`src/rtl/mem_arb_pkg.sv`:
```
// Shared definitions for the memory port arbiter.
//   arb_state_t : bus ownership state (IDLE, OWN0, OWN1)
//   mem_cmd_t   : one memory beat {wr, addr, wdata}; used for requester
//                 muxing and for the registered bus command.
// The mem_cmd_t field widths are taken from the DEF_* values below, so a
// design instance that overrides ADDR_W/DATA_W needs these updated too.
package mem_arb_pkg;

  localparam int DEF_ADDR_W    = 6;
  localparam int DEF_DATA_W    = 8;
  localparam int DEF_MAX_BURST = 4;

  typedef enum logic [1:0] {IDLE, OWN0, OWN1} arb_state_t;

  typedef struct packed {
    logic                  wr;
    logic [DEF_ADDR_W-1:0] addr;
    logic [DEF_DATA_W-1:0] wdata;
  } mem_cmd_t;

endpackage

```
`src/rtl/mem_port_arbiter_rr_pick.sv`:
```
// Combinational two-way round-robin select.
//   req0, req1 : candidate requests
//   last       : most recent owner (0 or 1)
//   valid      : at least one candidate is requesting
//   winner     : chosen requester; on a tie, the one that is not 'last'
module rr_pick (
  input  logic req0,
  input  logic req1,
  input  logic last,
  output logic valid,
  output logic winner
);

  assign valid  = req0 | req1;
  assign winner = (req0 & req1) ? ~last : req1;

endmodule

```
`src/rtl/mem_port_arbiter.sv`:
```
// Round-robin arbiter and sequencer for the shared single-port memory
// command bus. One requester owns the bus at a time; each accepted beat is
// registered onto the bus one cycle later.
//   clk, rst_n           : system clock, asynchronous active-low reset
//   req0/req1            : requester wants the bus (held for the burst)
//   wr0/wr1, addr0/addr1,
//   wdata0/wdata1        : beat contents from each requester
//   gnt0/gnt1            : registered ownership flags, never both high
//   en, wr, addr, wdata  : registered memory command bus
module mem_port_arbiter
  import mem_arb_pkg::*;
#(
  parameter int ADDR_W    = DEF_ADDR_W,
  parameter int DATA_W    = DEF_DATA_W,
  parameter int MAX_BURST = DEF_MAX_BURST
) (
  input  logic              clk,
  input  logic              rst_n,
  input  logic              req0,
  input  logic              req1,
  input  logic              wr0,
  input  logic              wr1,
  input  logic [ADDR_W-1:0] addr0,
  input  logic [ADDR_W-1:0] addr1,
  input  logic [DATA_W-1:0] wdata0,
  input  logic [DATA_W-1:0] wdata1,
  output logic              gnt0,
  output logic              gnt1,
  output logic              en,
  output logic              wr,
  output logic [ADDR_W-1:0] addr,
  output logic [DATA_W-1:0] wdata
);

  localparam logic [3:0] LAST_BEAT = 4'(MAX_BURST - 1);

  arb_state_t state, state_nxt;
  logic       last;
  logic [3:0] cnt, cnt_nxt;

  mem_cmd_t   req_cmd0, req_cmd1, beat_cmd, bus_cmd;
  logic       bus_en;
  logic       own_req;
  logic       beat;

  logic       pick_req0, pick_req1, pick_last;
  logic       pick_valid, pick_winner;

  assign req_cmd0 = {wr0, addr0, wdata0};
  assign req_cmd1 = {wr1, addr1, wdata1};

  // While a requester owns the bus, the picker only sees the other
  // requester, so its 'valid' answers "is anyone waiting to take over".
  // In IDLE it performs the normal tie-breaking arbitration.
  always_comb begin
    own_req   = 1'b0;
    pick_req0 = req0;
    pick_req1 = req1;
    pick_last = last;
    beat_cmd  = req_cmd0;
    case (state)
      OWN0: begin
        own_req   = req0;
        pick_req0 = 1'b0;
        pick_last = 1'b0;
        beat_cmd  = req_cmd0;
      end
      OWN1: begin
        own_req   = req1;
        pick_req1 = 1'b0;
        pick_last = 1'b1;
        beat_cmd  = req_cmd1;
      end
      default: ;
    endcase
  end

  rr_pick u_pick (
    .req0   (pick_req0),
    .req1   (pick_req1),
    .last   (pick_last),
    .valid  (pick_valid),
    .winner (pick_winner)
  );

  assign beat = (state != IDLE) && own_req;

  // A release hands off or idles without taking a beat. A beat at the burst
  // limit hands off only if the other side is waiting; otherwise the owner
  // keeps the bus and the counter wraps. Any state change restarts counting.
  always_comb begin
    state_nxt = state;
    cnt_nxt   = cnt;
    if (state == IDLE) begin
      if (pick_valid) state_nxt = pick_winner ? OWN1 : OWN0;
    end else if (!own_req) begin
      state_nxt = pick_valid ? (pick_winner ? OWN1 : OWN0) : IDLE;
    end else if (cnt == LAST_BEAT) begin
      if (pick_valid) state_nxt = pick_winner ? OWN1 : OWN0;
      cnt_nxt = 4'd0;
    end else begin
      cnt_nxt = cnt + 4'd1;
    end
    if (state_nxt != state) cnt_nxt = 4'd0;
  end

  // The pointer records the owner on entry only, so a wrap in place leaves
  // it untouched.
  always_ff @(posedge clk or negedge rst_n) begin
    if (!rst_n) begin
      state <= IDLE;
      cnt   <= 4'd0;
      last  <= 1'b1;
    end else begin
      state <= state_nxt;
      cnt   <= cnt_nxt;
      if ((state_nxt != state) && (state_nxt != IDLE))
        last <= (state_nxt == OWN1);
    end
  end

  // Address and data keep their last driven values between beats so the
  // bus does not toggle needlessly; only the strobe and write enable drop.
  always_ff @(posedge clk or negedge rst_n) begin
    if (!rst_n) begin
      bus_en  <= 1'b0;
      bus_cmd <= '0;
    end else if (beat) begin
      bus_en  <= 1'b1;
      bus_cmd <= beat_cmd;
    end else begin
      bus_en     <= 1'b0;
      bus_cmd.wr <= 1'b0;
    end
  end

  assign gnt0  = (state == OWN0);
  assign gnt1  = (state == OWN1);
  assign en    = bus_en;
  assign wr    = bus_cmd.wr;
  assign addr  = bus_cmd.addr;
  assign wdata = bus_cmd.wdata;

endmodule

```
`config.mk`:
```
export PLATFORM = asap7
export DESIGN_NAME = mem_port_arbiter
export DESIGN_NICKNAME = d
export VERILOG_FILES = /design/src/rtl/mem_arb_pkg.sv /design/src/rtl/mem_port_arbiter_rr_pick.sv /design/src/rtl/mem_port_arbiter.sv
export SDC_FILE = /design/constraint.sdc
export NUM_CORES = 1
export LEC_CHECK = 0
export BUFFER_PORTS_ARGS = -buffer_cell BUFx4_ASAP7_75t_R
export CORE_MARGIN = 2
export CORE_UTILIZATION = 52
export CORNER = BC
export CTS_CLUSTER_SIZE = 24
export DETAILED_ROUTE_END_ITERATION = 10
export GPL_TIMING_DRIVEN = 0
export HOLD_SLACK_MARGIN = 10.0
export PLACE_DENSITY = 0.82
export SKIP_CTS_REPAIR_TIMING = 1
export SLEW_MARGIN = 20
export SYNTH_ARGS = -nofsm -noshare
export SYNTH_HDL_FRONTEND = slang
export SYNTH_SLANG_ARGS = --single-unit
```
`constraint.sdc`:
```
# times in ps, capacitances in fF
create_clock -name clk -period 320 [get_ports clk]
set_input_delay 32 -clock clk [delete_from_list [all_inputs] [get_ports clk]]
set_output_delay 32 -clock clk [all_outputs]
set_load 1 [all_outputs]
```
==> summary.md, run 1 <==
| Metric | Value |
|---|---|
| 1st-pass router iterations | `3` |
| Post-Layout Cell Count | `276` |
| Crit path required time | `288 ps` |
| Critical Path AT | `174 ps` |
| Leading area contributor after synthesis | `DFFASRHQNx1` |
| First-pass GRT wire length | `735 µm` |
| Site Rows | `22` |
| Grt ovf | `0` |
| Maximum buffer depth of the clock tree | `2` |
| Placer Congestion | `0.5095` |
| Initial core utilization | `0.5562` |
| Slew Viols, Final | `0` |
| Leak Pwr | `14.97 nW` |
| Most common cell after layout, fill and taps aside | `BUFx4` |
| Fill cells | `205` |
| Starting DRC count in detailed routing | `25` |
| Max Clock Skew | `2.998 ps` |
| Routed wire length per instance | `1.714 µm` |
| Critical path class | `reg -> out` |
| Ranking of synthesized cells by area | `DFFASRHQNx1 43%, AO21x1 12%, AND2x2 7.7%, AND3x1 6.5%, INVx1 4.5%` |
| P_sw | `0.1389 mW` |
| Die area | `105.1 µm²` |
| R2R setup slack | `135 ps` |
| Crit-path max FO | `8` |
| Max_cap viols | `0` |
| Delay-heaviest family, CP | `flip-flops` |
| Slowest CP cell | `DFFASRHQNx1` |
| Post-DP HPWL | `388.7 µm` |
| Die Ht | `10.25 µm` |
| CP Capture Type | `output port` |
| Reg-to-Reg Start | `state[1]` |
| Final wirelength | `473 µm` |
| Fin. Hold Viols | `0` |
| CTS tree | `done` |
| Mapped Area | `20.34 µm²` |
| Num CTS Buffers | `3` |
| Largest net degree at the start of global routing | `24` |
| # IOs | `52` |
| Hold Path Class | `in -> async` |
| # DRC | `0` |
| Slew margin rel. | `0.8354` |
| Syn Area/Cell | `0.1329 µm²` |
| Die width | `10.25 µm` |
| Register Area | `8.719 µm²` |
| DR vias/cell | `6.000` |
| Global Route Usage Sum | `0.05545` |
| Clock power share | `0.112` |
| Clock Sinks | `23` |
| # nets final | `267` |
| CP peak stage delay | `65 ps` |
| Comb pwr share | `0.538` |
| Ant. Diodes | `0` |
| Worst setup SP type | `flop` |
| Status | `complete, no violations` |
| Commonest cells after routing, fill and taps aside | `50 x BUFx4, 29 x AO21x1, 23 x DFFASRHQNx1, 23 x TIEHIx1, 21 x INVx1` |
| Critical-path cell list | `INVx2 -> NAND2x2 -> INVx2 -> BUFx4` |
| FF-to-FF path depth | `6` |
| Syn. warnings | `1` |
| FF+latch count, synth | `23` |
| Sequential Power Share | `0.350` |
| IO Port Bufs | `50` |
| Clk Latency, worst-skew pair | `35 ps` |
| Syn Inst Count | `153` |
| Max H-tree Level | `1` |
| Power Density | `15,500 nW/µm²` |
| Post-Route Setup TNS | `0 ps` |
| Final ANT Viol Nets | `0` |
| Root Driver | `BUFx2` |
| CP Buf/Inv Count | `3` |
| Period utilisation layout | `0.6426` |
| Measured slew at the worst slew-check pin | `52.66 ps` |
| Core box area | `36.57 µm²` |
| Sequential area share after synthesis | `0.4287` |
| Vias in the first global route | `1,595` |
| Yosys top cell area share | `0.4287` |
| Worst ir drop on vdd | `4.381 mV` |
| Via count | `1,656` |
| Final setup viols | `0` |
| Share of post-route cells with drive strength above 1 | `0.4397` |
| Minimum period implied by the final worst setup slack | `205.6 ps` |
| Multi-input logic area | `9.229 µm²` |
| Placed Cells | `269` |
| Clk pin slew, worst setup/hold paths | `28 ps` |
| R2R Path End | `cnt[2]` |
| Sw Ratio | `0.3178` |
| RSZ-0062 raised after global routing | `false` |
| Synth-to-Final Area Change | `38.64%` |
| Post-synthesis cell type count | `30` |
| Int Pwr | `0.2981 mW` |
| Crit path top cell by count | `INVx2` |
| Achievable Freq | `4863 MHz` |
power by group through the flow:
stage	clock [mW]	combinational [mW]	sequential, mW
floorplan	0	0.152	0.155
global placement	0	0.233	0.156
detailed placement	0	0.236	0.156
CTS	0.0490	0.237	0.153
global route	0.0524	0.246	0.155
finish	0.0490	0.235	0.153
kinds of logic after synthesis:
kind of cell | Yosys count | synth area share
buffers and inverters | 34 | 0.1154
DFF | 23 | 0.4287
AOI/OAI and AO/OA | 43 | 0.2136
xor gates and xnor gates | 2 | 0.01577
other | 1 | 0.002151
and+or+nand+nor | 50 | 0.2244
registers in the layout, summed over array words and instances, names as in the netlist:
signal,flops
addr,6
cnt,4
en,1
last,1
state,2
wdata,8
wr,1
routing by layer:
metal / track usage / wire [µm] / vias up
M1: - / - / 646
M2: 0.1094 / 150 / 843
M3: 0.1076 / 218 / 121
M4: 0.01659 / 45 / 46
M5: 0.03902 / 59 / 0
M6: 0 / 0 / 0
M7: 0 / 0 / -
worst max-delay path by stage:
stage,start,to,slack [ps],cells after the start
final,state[1],gnt1,114,4
after global routing,state[1],gnt1,108,4
after CTS,state[1],gnt1,115,4
after detailed placement,state[1],cnt[2],141,6
after global placement,state[1],cnt[2],143,6
after floorplan,state[1],cnt[2],149,6
Yosys cell counts:
cell         number
XNOR2x2           2
BUFx6f            4
INVx1            21
OA211x2           2
OA22x2            2
OR3x1             2
INVx2             3
AO221x1           1
OR2x2             1
AND5x1            2
AND3x1           15
DFFASRHQNx1      23
OA21x2            4
BUFx12f           1
NAND2x1           5
BUFx2             3
AND4x1            3
AO31x2            1
OAI21x1           1
AOI21x1           1
OR4x1             2
AO32x1            1
AO21x1           29
AO33x2            1
AND2x2           18
BUFx3             1
NAND2x2           1
NOR2x1            1
INVx5             1
TIEHIx1           1
metrics by stage:
stage               cell area, µm²  hold WS, ps    util  power [mW]  worst slack [ps]
finish                       28.20        10.01  0.7711      0.4370             114.4
global route                 28.20        10.88  0.7711      0.4528             107.5
CTS                          27.98      -0.6377  0.7652      0.4386             114.8
detailed placement           27.69        40.76  0.7572      0.3920             140.8
global placement             27.69        40.93  0.7572      0.3889             142.7
floorplan                    21.30        6.208       -      0.3066             148.7
area by class of cell:
class / instances / area share
Buffer: 9 / 0.04085
Clock buffer: 4 / 0.01034
Inverter: 25 / 0.04240
Multi-Input combinational cell: 95 / 0.3273
Sequential cell: 23 / 0.3092
Tap cell: 44 / 0.04550
Tie cell: 23 / 0.03568
Timing Repair Buffer: 53 / 0.1887
(Power assumes the default switching activity.)
==> inputs of run 2 (changes only) <==
--- a/config.mk
+++ b/config.mk
@@ -7,13 +7,13 @@
 export LEC_CHECK = 0
 export BUFFER_PORTS_ARGS = -buffer_cell BUFx4_ASAP7_75t_R
 export CORE_MARGIN = 2
-export CORE_UTILIZATION = 52
+export CORE_UTILIZATION = 51
 export CORNER = BC
 export CTS_CLUSTER_SIZE = 24
 export DETAILED_ROUTE_END_ITERATION = 10
 export GPL_TIMING_DRIVEN = 0
 export HOLD_SLACK_MARGIN = 10.0
-export PLACE_DENSITY = 0.82
+export PLACE_DENSITY = 0.8
 export SKIP_CTS_REPAIR_TIMING = 1
 export SLEW_MARGIN = 20
 export SYNTH_ARGS = -nofsm -noshare
==> constraint.sdc (replaced) <==
# times in ps, capacitances in fF
create_clock -name clk -period 195 [get_ports clk]
set_input_delay 19.5 -clock clk [delete_from_list [all_inputs] [get_ports clk]]
set_output_delay 19.5 -clock clk [all_outputs]
set_load 1 [all_outputs]
==> run 2 against run 1 <==
Worst setup slack worse by 110 ps. Sequential cell count unchanged. Clock skew up 0.088 ps. Final area up 4.8%.
==> summary.md, run 2 (synthesis results as in run 1) <==
| Metric | Value |
|---|---|
| Slew Viols, Final | `0 (unchanged)` |
| Overall power | `0.7301 mW (+67%)` |
| GR Util M4 | `0.01746 (+0.0008715)` |
| Final wirelength | `496 µm (+4.9%)` |
| Largest net degree at the start of global routing | `24 (unchanged)` |
| Die area | `106.4 µm² (+1.2%)` |
| Max_cap viols | `0 (unchanged)` |
| Via count | `1,774 (+7.1%)` |
| Initial core utilization | `0.5514 (-0.004825)` |
| CP peak stage delay | `61 ps (-4 ps)` |
| Ant. Diodes | `0 (unchanged)` |
| CP Capture Type | `output port` |
| Clk Latency, worst-skew pair | `36 ps (about the same)` |
| Routed wire length per instance | `1.687 µm (-1.6%)` |
| Crit-path max FO | `10 (+2)` |
| Core box area | `36.89 µm² (+0.88%)` |
| Leak Pwr | `15.81 nW (+5.6%)` |
| GR Util M3 | `0.1170 (+0.009397)` |
| # DRC | `0 (unchanged)` |
| Clk pin slew, worst setup/hold paths | `30 ps (+2 ps)` |
| # nets final | `285 (+6.7%)` |
| Final ANT Viol Nets | `0 (unchanged)` |
| Critical path class | `reg -> out` |
| 1st-pass router iterations | `2 (-1)` |
| Crit path required time | `176 ps (-112 ps)` |
| Delay-heaviest family, CP | `flip-flops` |
| Minimum period implied by the final worst setup slack | `187.0 ps` |
| Vias in the first global route | `1,666 (+4.5%)` |
| Die width | `10.32 µm (+0.59%)` |
| Placer Congestion | `0.5119 (+0.47%)` |
| Achievable Freq | `5348 MHz` |
| Site Rows | `22 (unchanged)` |
| M2 Routed Length | `142 µm (-5.3%)` |
| Die Ht | `10.32 µm (+0.59%)` |
| Commonest cells after routing, fill and taps aside | `50 x BUFx4, 29 x AO21x1, 26 x BUFx2` |
| Synth-to-Final Area Change | `45.23%` |
| Gr busiest metal | `M3` |
| Routed wl M4 | `52 µm (+16%)` |
| Post-Route Setup TNS | `0 ps (unchanged)` |
| Fill cells | `201 (-2.0%)` |
| Worst ir drop on vdd | `7.609 mV (+74%)` |
| Grt ovf | `0 (unchanged)` |
| Starting DRC count in detailed routing | `34 (+36%)` |
| Max H-tree Level | `1 (unchanged)` |
| Global Route Usage Sum | `0.05454 (-0.0009124)` |
| DR vias/cell | `6.034 (+0.57%)` |
| Wire length on M3 | `244 µm (+12%)` |
| CTS tree | `done` |
| Root Driver | `BUFx2` |
| Slowest CP cell | `DFFASRHQNx1` |
| Critical Path AT | `168 ps (-6 ps)` |
| Measured slew at the worst slew-check pin | `78.99 ps (+26.33 ps)` |
| Critical-path cell list | `BUFx6f -> INVx2 -> AND2x2 -> BUFx4` |
| Post-DP HPWL | `392.9 µm (+1.1%)` |
| # IOs | `52 (unchanged)` |
| Most common cell after layout, fill and taps aside | `BUFx4` |
| Grt M2 use | `0.09895 (-0.01047)` |
| Power Density | `24,720 nW/µm² (+60%)` |
| Worst setup SP type | `flop` |
| RSZ-0062 raised after global routing | `false` |
| First-pass GRT wire length | `769 µm (+4.6%)` |
| Hold Path Class | `in -> async` |
| Fin. Hold Viols | `0 (unchanged)` |
| IO Port Bufs | `50 (unchanged)` |
| Final setup viols | `0 (unchanged)` |
| Max reg flops | `8 (unchanged)` |
| Clock Sinks | `23 (unchanged)` |
| Num CTS Buffers | `3 (unchanged)` |
| Period utilisation layout | `0.9590` |
| Max Clock Skew | `3.086 ps (+0.08779 ps)` |
| Maximum buffer depth of the clock tree | `2 (unchanged)` |
| CP Buf/Inv Count | `3 (unchanged)` |
| Slew margin rel. | `0.7531 (-0.08229)` |
| Status | `complete, no violations` |
| Share of post-route cells with drive strength above 1 | `0.4800 (+0.04034)` |
## run 2: cell types whose count changed in the layout (fill, tap and decap cells not counted)
cell / change
BUFx2: +16
BUFx3: +1
INVx4: +1
## run 2: path summary, 6_finish.rpt
check                          from        to  slack (ps)  cells after the start
max reg2reg                state[0]    cnt[0]          12                      7
max in group asynchronous     rst_n      last         137                      3
min in group clk               req0  state[1]          16                      3
max                        state[0]      gnt0           8                      4
min reg2reg                wdata[4]  wdata[4]          60                      3
min                           rst_n  wdata[1]          13                      3
## run 2: area by class of cell
| class | instances | area [µm²] | area share |
|---|---|---|---|
| clock inverter | 1 | 0.08748 | 0.002961 |
| multi-input combinational | 95 | 9.229 | 0.3124 |
| tie | 23 | 1.006 | 0.03406 |
| tap | 44 | 1.283 | 0.04344 |
| clock buffer | 3 | 0.2187 | 0.007404 |
| sequential | 23 | 8.719 | 0.2952 |
| buffer | 9 | 1.152 | 0.03899 |
| timing repair buffer | 71 | 6.648 | 0.2251 |
| inverter | 25 | 1.196 | 0.04047 |
## run 2: power breakdown
group          internal, mW  leakage (nW)  switching [mW]
Sequential            0.226          2.55          0.0248
Clock                0.0247         0.196          0.0578
Combinational         0.243          13.1           0.153
## run 2: worst register-to-register path, stage by stage, from the launching register on
cell and delay [ps]:
DFFASRHQNx1 61, NAND2x1 16, OA22x2 19, BUFx6f 15, INVx5 8, BUFx12f 14
XNOR2x2 22, OA21x2 16
## run 2: layer usage
metal	vias up	part of all wire
M1	682	-
M2	906	0.29
M3	141	0.49
M4	43	0.10
M5	2	0.11
M6	0	0
M7	-	0
## run 2: through the flow
step                hold WS [ps]  setup WS (ps)  std cells  area (µm²)    util
floorplan                 -6.292          23.74        175       21.30       -
global placement           28.04          18.41        269       27.69  0.7506
detailed placement         27.76          15.47        269       27.69  0.7506
CTS                       -15.27          2.009        273       27.99  0.7589
global route               14.93          1.724        294       29.54  0.8008
finish                     13.04          7.999        294       29.54  0.8008
==> inputs of run 3 (changes only) <==
--- a/config.mk
+++ b/config.mk
@@ -7,13 +7,13 @@
 export LEC_CHECK = 0
 export BUFFER_PORTS_ARGS = -buffer_cell BUFx4_ASAP7_75t_R
 export CORE_MARGIN = 2
-export CORE_UTILIZATION = 51
+export CORE_UTILIZATION = 45
 export CORNER = BC
 export CTS_CLUSTER_SIZE = 24
 export DETAILED_ROUTE_END_ITERATION = 10
 export GPL_TIMING_DRIVEN = 0
 export HOLD_SLACK_MARGIN = 10.0
-export PLACE_DENSITY = 0.8
+export PLACE_DENSITY = 0.73
 export SKIP_CTS_REPAIR_TIMING = 1
 export SLEW_MARGIN = 20
 export SYNTH_ARGS = -nofsm -noshare
==> constraint.sdc (replaced) <==
# times in ps, capacitances in fF
create_clock -name clk -period 187 [get_ports clk]
set_input_delay 18.7 -clock clk [delete_from_list [all_inputs] [get_ports clk]]
set_output_delay 18.7 -clock clk [all_outputs]
set_load 1 [all_outputs]
==> run 3 against run 2 <==
Non-clock buffer count shrank 5. Worst hold slack lost 2.1 ps. Via count down 2.4%. Worst setup slack got worse by 3.1 ps. Core utilization is 12 points lower. Wire length increased by 2.0%. Critical path type unchanged. Critical endpoint is now gnt1. Largest cell class unchanged.
==> summary.md, run 3 (synthesis results as in run 1) <==
| Metric | Value |
|---|---|
| Status | `complete, no violations` |
| Starting DRC count in detailed routing | `34 (unchanged)` |
| 1st-pass router iterations | `2 (unchanged)` |
| PnR worst setup slack | `4.882 ps (-3.117 ps)` |
| Ant. Diodes | `0 (unchanged)` |
| # IOs | `52 (unchanged)` |
| Power Density | `25,960 nW/µm² (+5.0%)` |
| IO Port Bufs | `50 (unchanged)` |
| Final ANT Viol Nets | `0 (unchanged)` |
| Slowest CP cell | `DFFASRHQNx1` |
| First-pass GRT wire length | `767 µm (-0.26%)` |
| Critical path class | `reg -> out` |
| Die Ht | `10.72 µm (+3.9%)` |
| Measured slew at the worst slew-check pin | `79.62 ps (+0.6243 ps)` |
| CP Capture Type | `output port` |
| Period utilisation layout | `0.9739` |
| Leak Pwr | `15.60 nW (-1.3%)` |
| Post-DP HPWL | `397.7 µm (+1.2%)` |
| Final Core Density | `0.6806 (-0.1202)` |
| Slew Viols, Final | `0 (unchanged)` |
| Global Route Usage Sum | `0.05285 (-0.001685)` |
| Placer Congestion | `0.5120 (about the same)` |
| CP Buf/Inv Count | `3 (unchanged)` |
| CTS tree | `done` |
| Slew margin rel. | `0.7512 (-0.001951)` |
| Largest net degree at the start of global routing | `24 (unchanged)` |
| Die area | `115.0 µm² (+8.0%)` |
| CP peak stage delay | `56 ps (-5 ps)` |
| Critical-path cell list | `INVx2 -> NAND2x2 -> INVx2 -> BUFx4` |
| Fill cells | `237 (+18%)` |
| Grt ovf | `0 (unchanged)` |
| Achievable Freq | `5491 MHz` |
| Routed wire length per instance | `1.727 µm (+2.4%)` |
| Fin. Hold Viols | `0 (unchanged)` |
| Placed Cells | `273 (+1.5%)` |
| Site Rows | `24 (+9.1%)` |
| Crit-path max FO | `8 (-2)` |
| Root Driver | `BUFx2` |
| Clock Sinks | `23 (unchanged)` |
| # DRC | `0 (unchanged)` |
| Worst ir drop on vdd | `4.927 mV (-35%)` |
| Post-Route Setup TNS | `0 ps (unchanged)` |
| Delay-heaviest family, CP | `flip-flops` |
| Final setup viols | `0 (unchanged)` |
| Crit path top cell by count | `INVx2` |
| Post-Layout Cell Count | `293 (-0.34%)` |
| Minimum period implied by the final worst setup slack | `182.1 ps` |
| DR vias/cell | `5.911 (-2.0%)` |
| Maximum buffer depth of the clock tree | `2 (unchanged)` |
| Core box area | `43.04 µm² (+17%)` |
| Synth-to-Final Area Change | `44.01%` |
| Max H-tree Level | `1 (unchanged)` |
| Max Clock Skew | `3.984 ps (+0.8976 ps)` |
| Vias in the first global route | `1,563 (-6.2%)` |
| Critical Path AT | `163 ps (-4 ps)` |
| Final wirelength | `506 µm (+2.0%)` |
| Max reg flops | `8 (unchanged)` |
| Worst setup SP type | `flop` |
| Via count | `1,732 (-2.4%)` |
| Commonest cells after routing, fill and taps aside | `50 x BUFx4, 29 x AO21x1, 23 x DFFASRHQNx1, 23 x TIEHIx1` |
| Max_cap viols | `0 (unchanged)` |
| Most common cell after layout, fill and taps aside | `BUFx4` |
| Hold Path Class | `in -> reg` |
| RSZ-0062 raised after global routing | `true` |
| Placement Setup Slack | `7.495 ps (-7.973 ps)` |
| Die width | `10.72 µm (+3.9%)` |
| Clk Latency, worst-skew pair | `36 ps (about the same)` |
| Crit path required time | `168 ps (-7 ps)` |
| Num CTS Buffers | `3 (unchanged)` |
| Initial core utilization | `0.4726 (-0.07883)` |
| Share of post-route cells with drive strength above 1 | `0.4694 (-0.01061)` |
| Clk pin slew, worst setup/hold paths | `29 ps (about the same)` |
| # nets final | `280 (-1.8%)` |
[run 3: cell type report]
type	count	area (µm²)	share of cell area
timing repair buffer	66	6.299	0.2150
clock buffer	4	0.2916	0.009955
tap	48	1.400	0.04779
buffer	9	1.152	0.03932
multi-input combinational	95	9.229	0.3151
tie	23	1.006	0.03435
inverter	25	1.196	0.04082
sequential	23	8.719	0.2977
[run 3: where the power goes]
part           internal, mW  switching, mW  leakage (nW)
registers             0.236         0.0241          2.55
logic                 0.253          0.163          12.9
clock network        0.0287         0.0556         0.174
total                 0.518          0.243          15.6
[run 3: per-layer routing]
metal	routed length, µm	global-route usage
M2	164	0.1038
M3	243	0.1040
M4	46	0.01755
M5	52	0.03391
M6	0	0
M7	0	0
[run 3: worst reg2reg max path: stages (launching register included)]
cell,delay (ps)
DFFASRHQNx1,56
NAND2x1,15
OA22x2,19
BUFx6f,16
INVx5,7
BUFx12f,14
XNOR2x2,21
OA21x2,16
[run 3: through the flow]
stage                     hold WS, ps  power, mW  cell area (µm²)
final                           10.93     0.7603            29.29
after global routing            10.07     0.7893            29.29
after CTS                      -14.63     0.7537            28.10
after detailed placement        27.27     0.6727            27.80
after global placement          27.64     0.6666            27.80
after floorplan                -7.092     0.5246            21.30
[run 3: final timing paths]
kind                          start        to  slack, ps  cells past startpoint
min in group asynchronous     rst_n  wdata[7]         14                      3
setup reg to reg           state[0]    cnt[0]          9                      7
setup / recovery           state[1]      gnt1          5                      4
hold reg to reg            wdata[3]  wdata[3]         60                      3
hold / removal                  wr0        wr         11                      3
max in group asynchronous     rst_n      last        130                      3
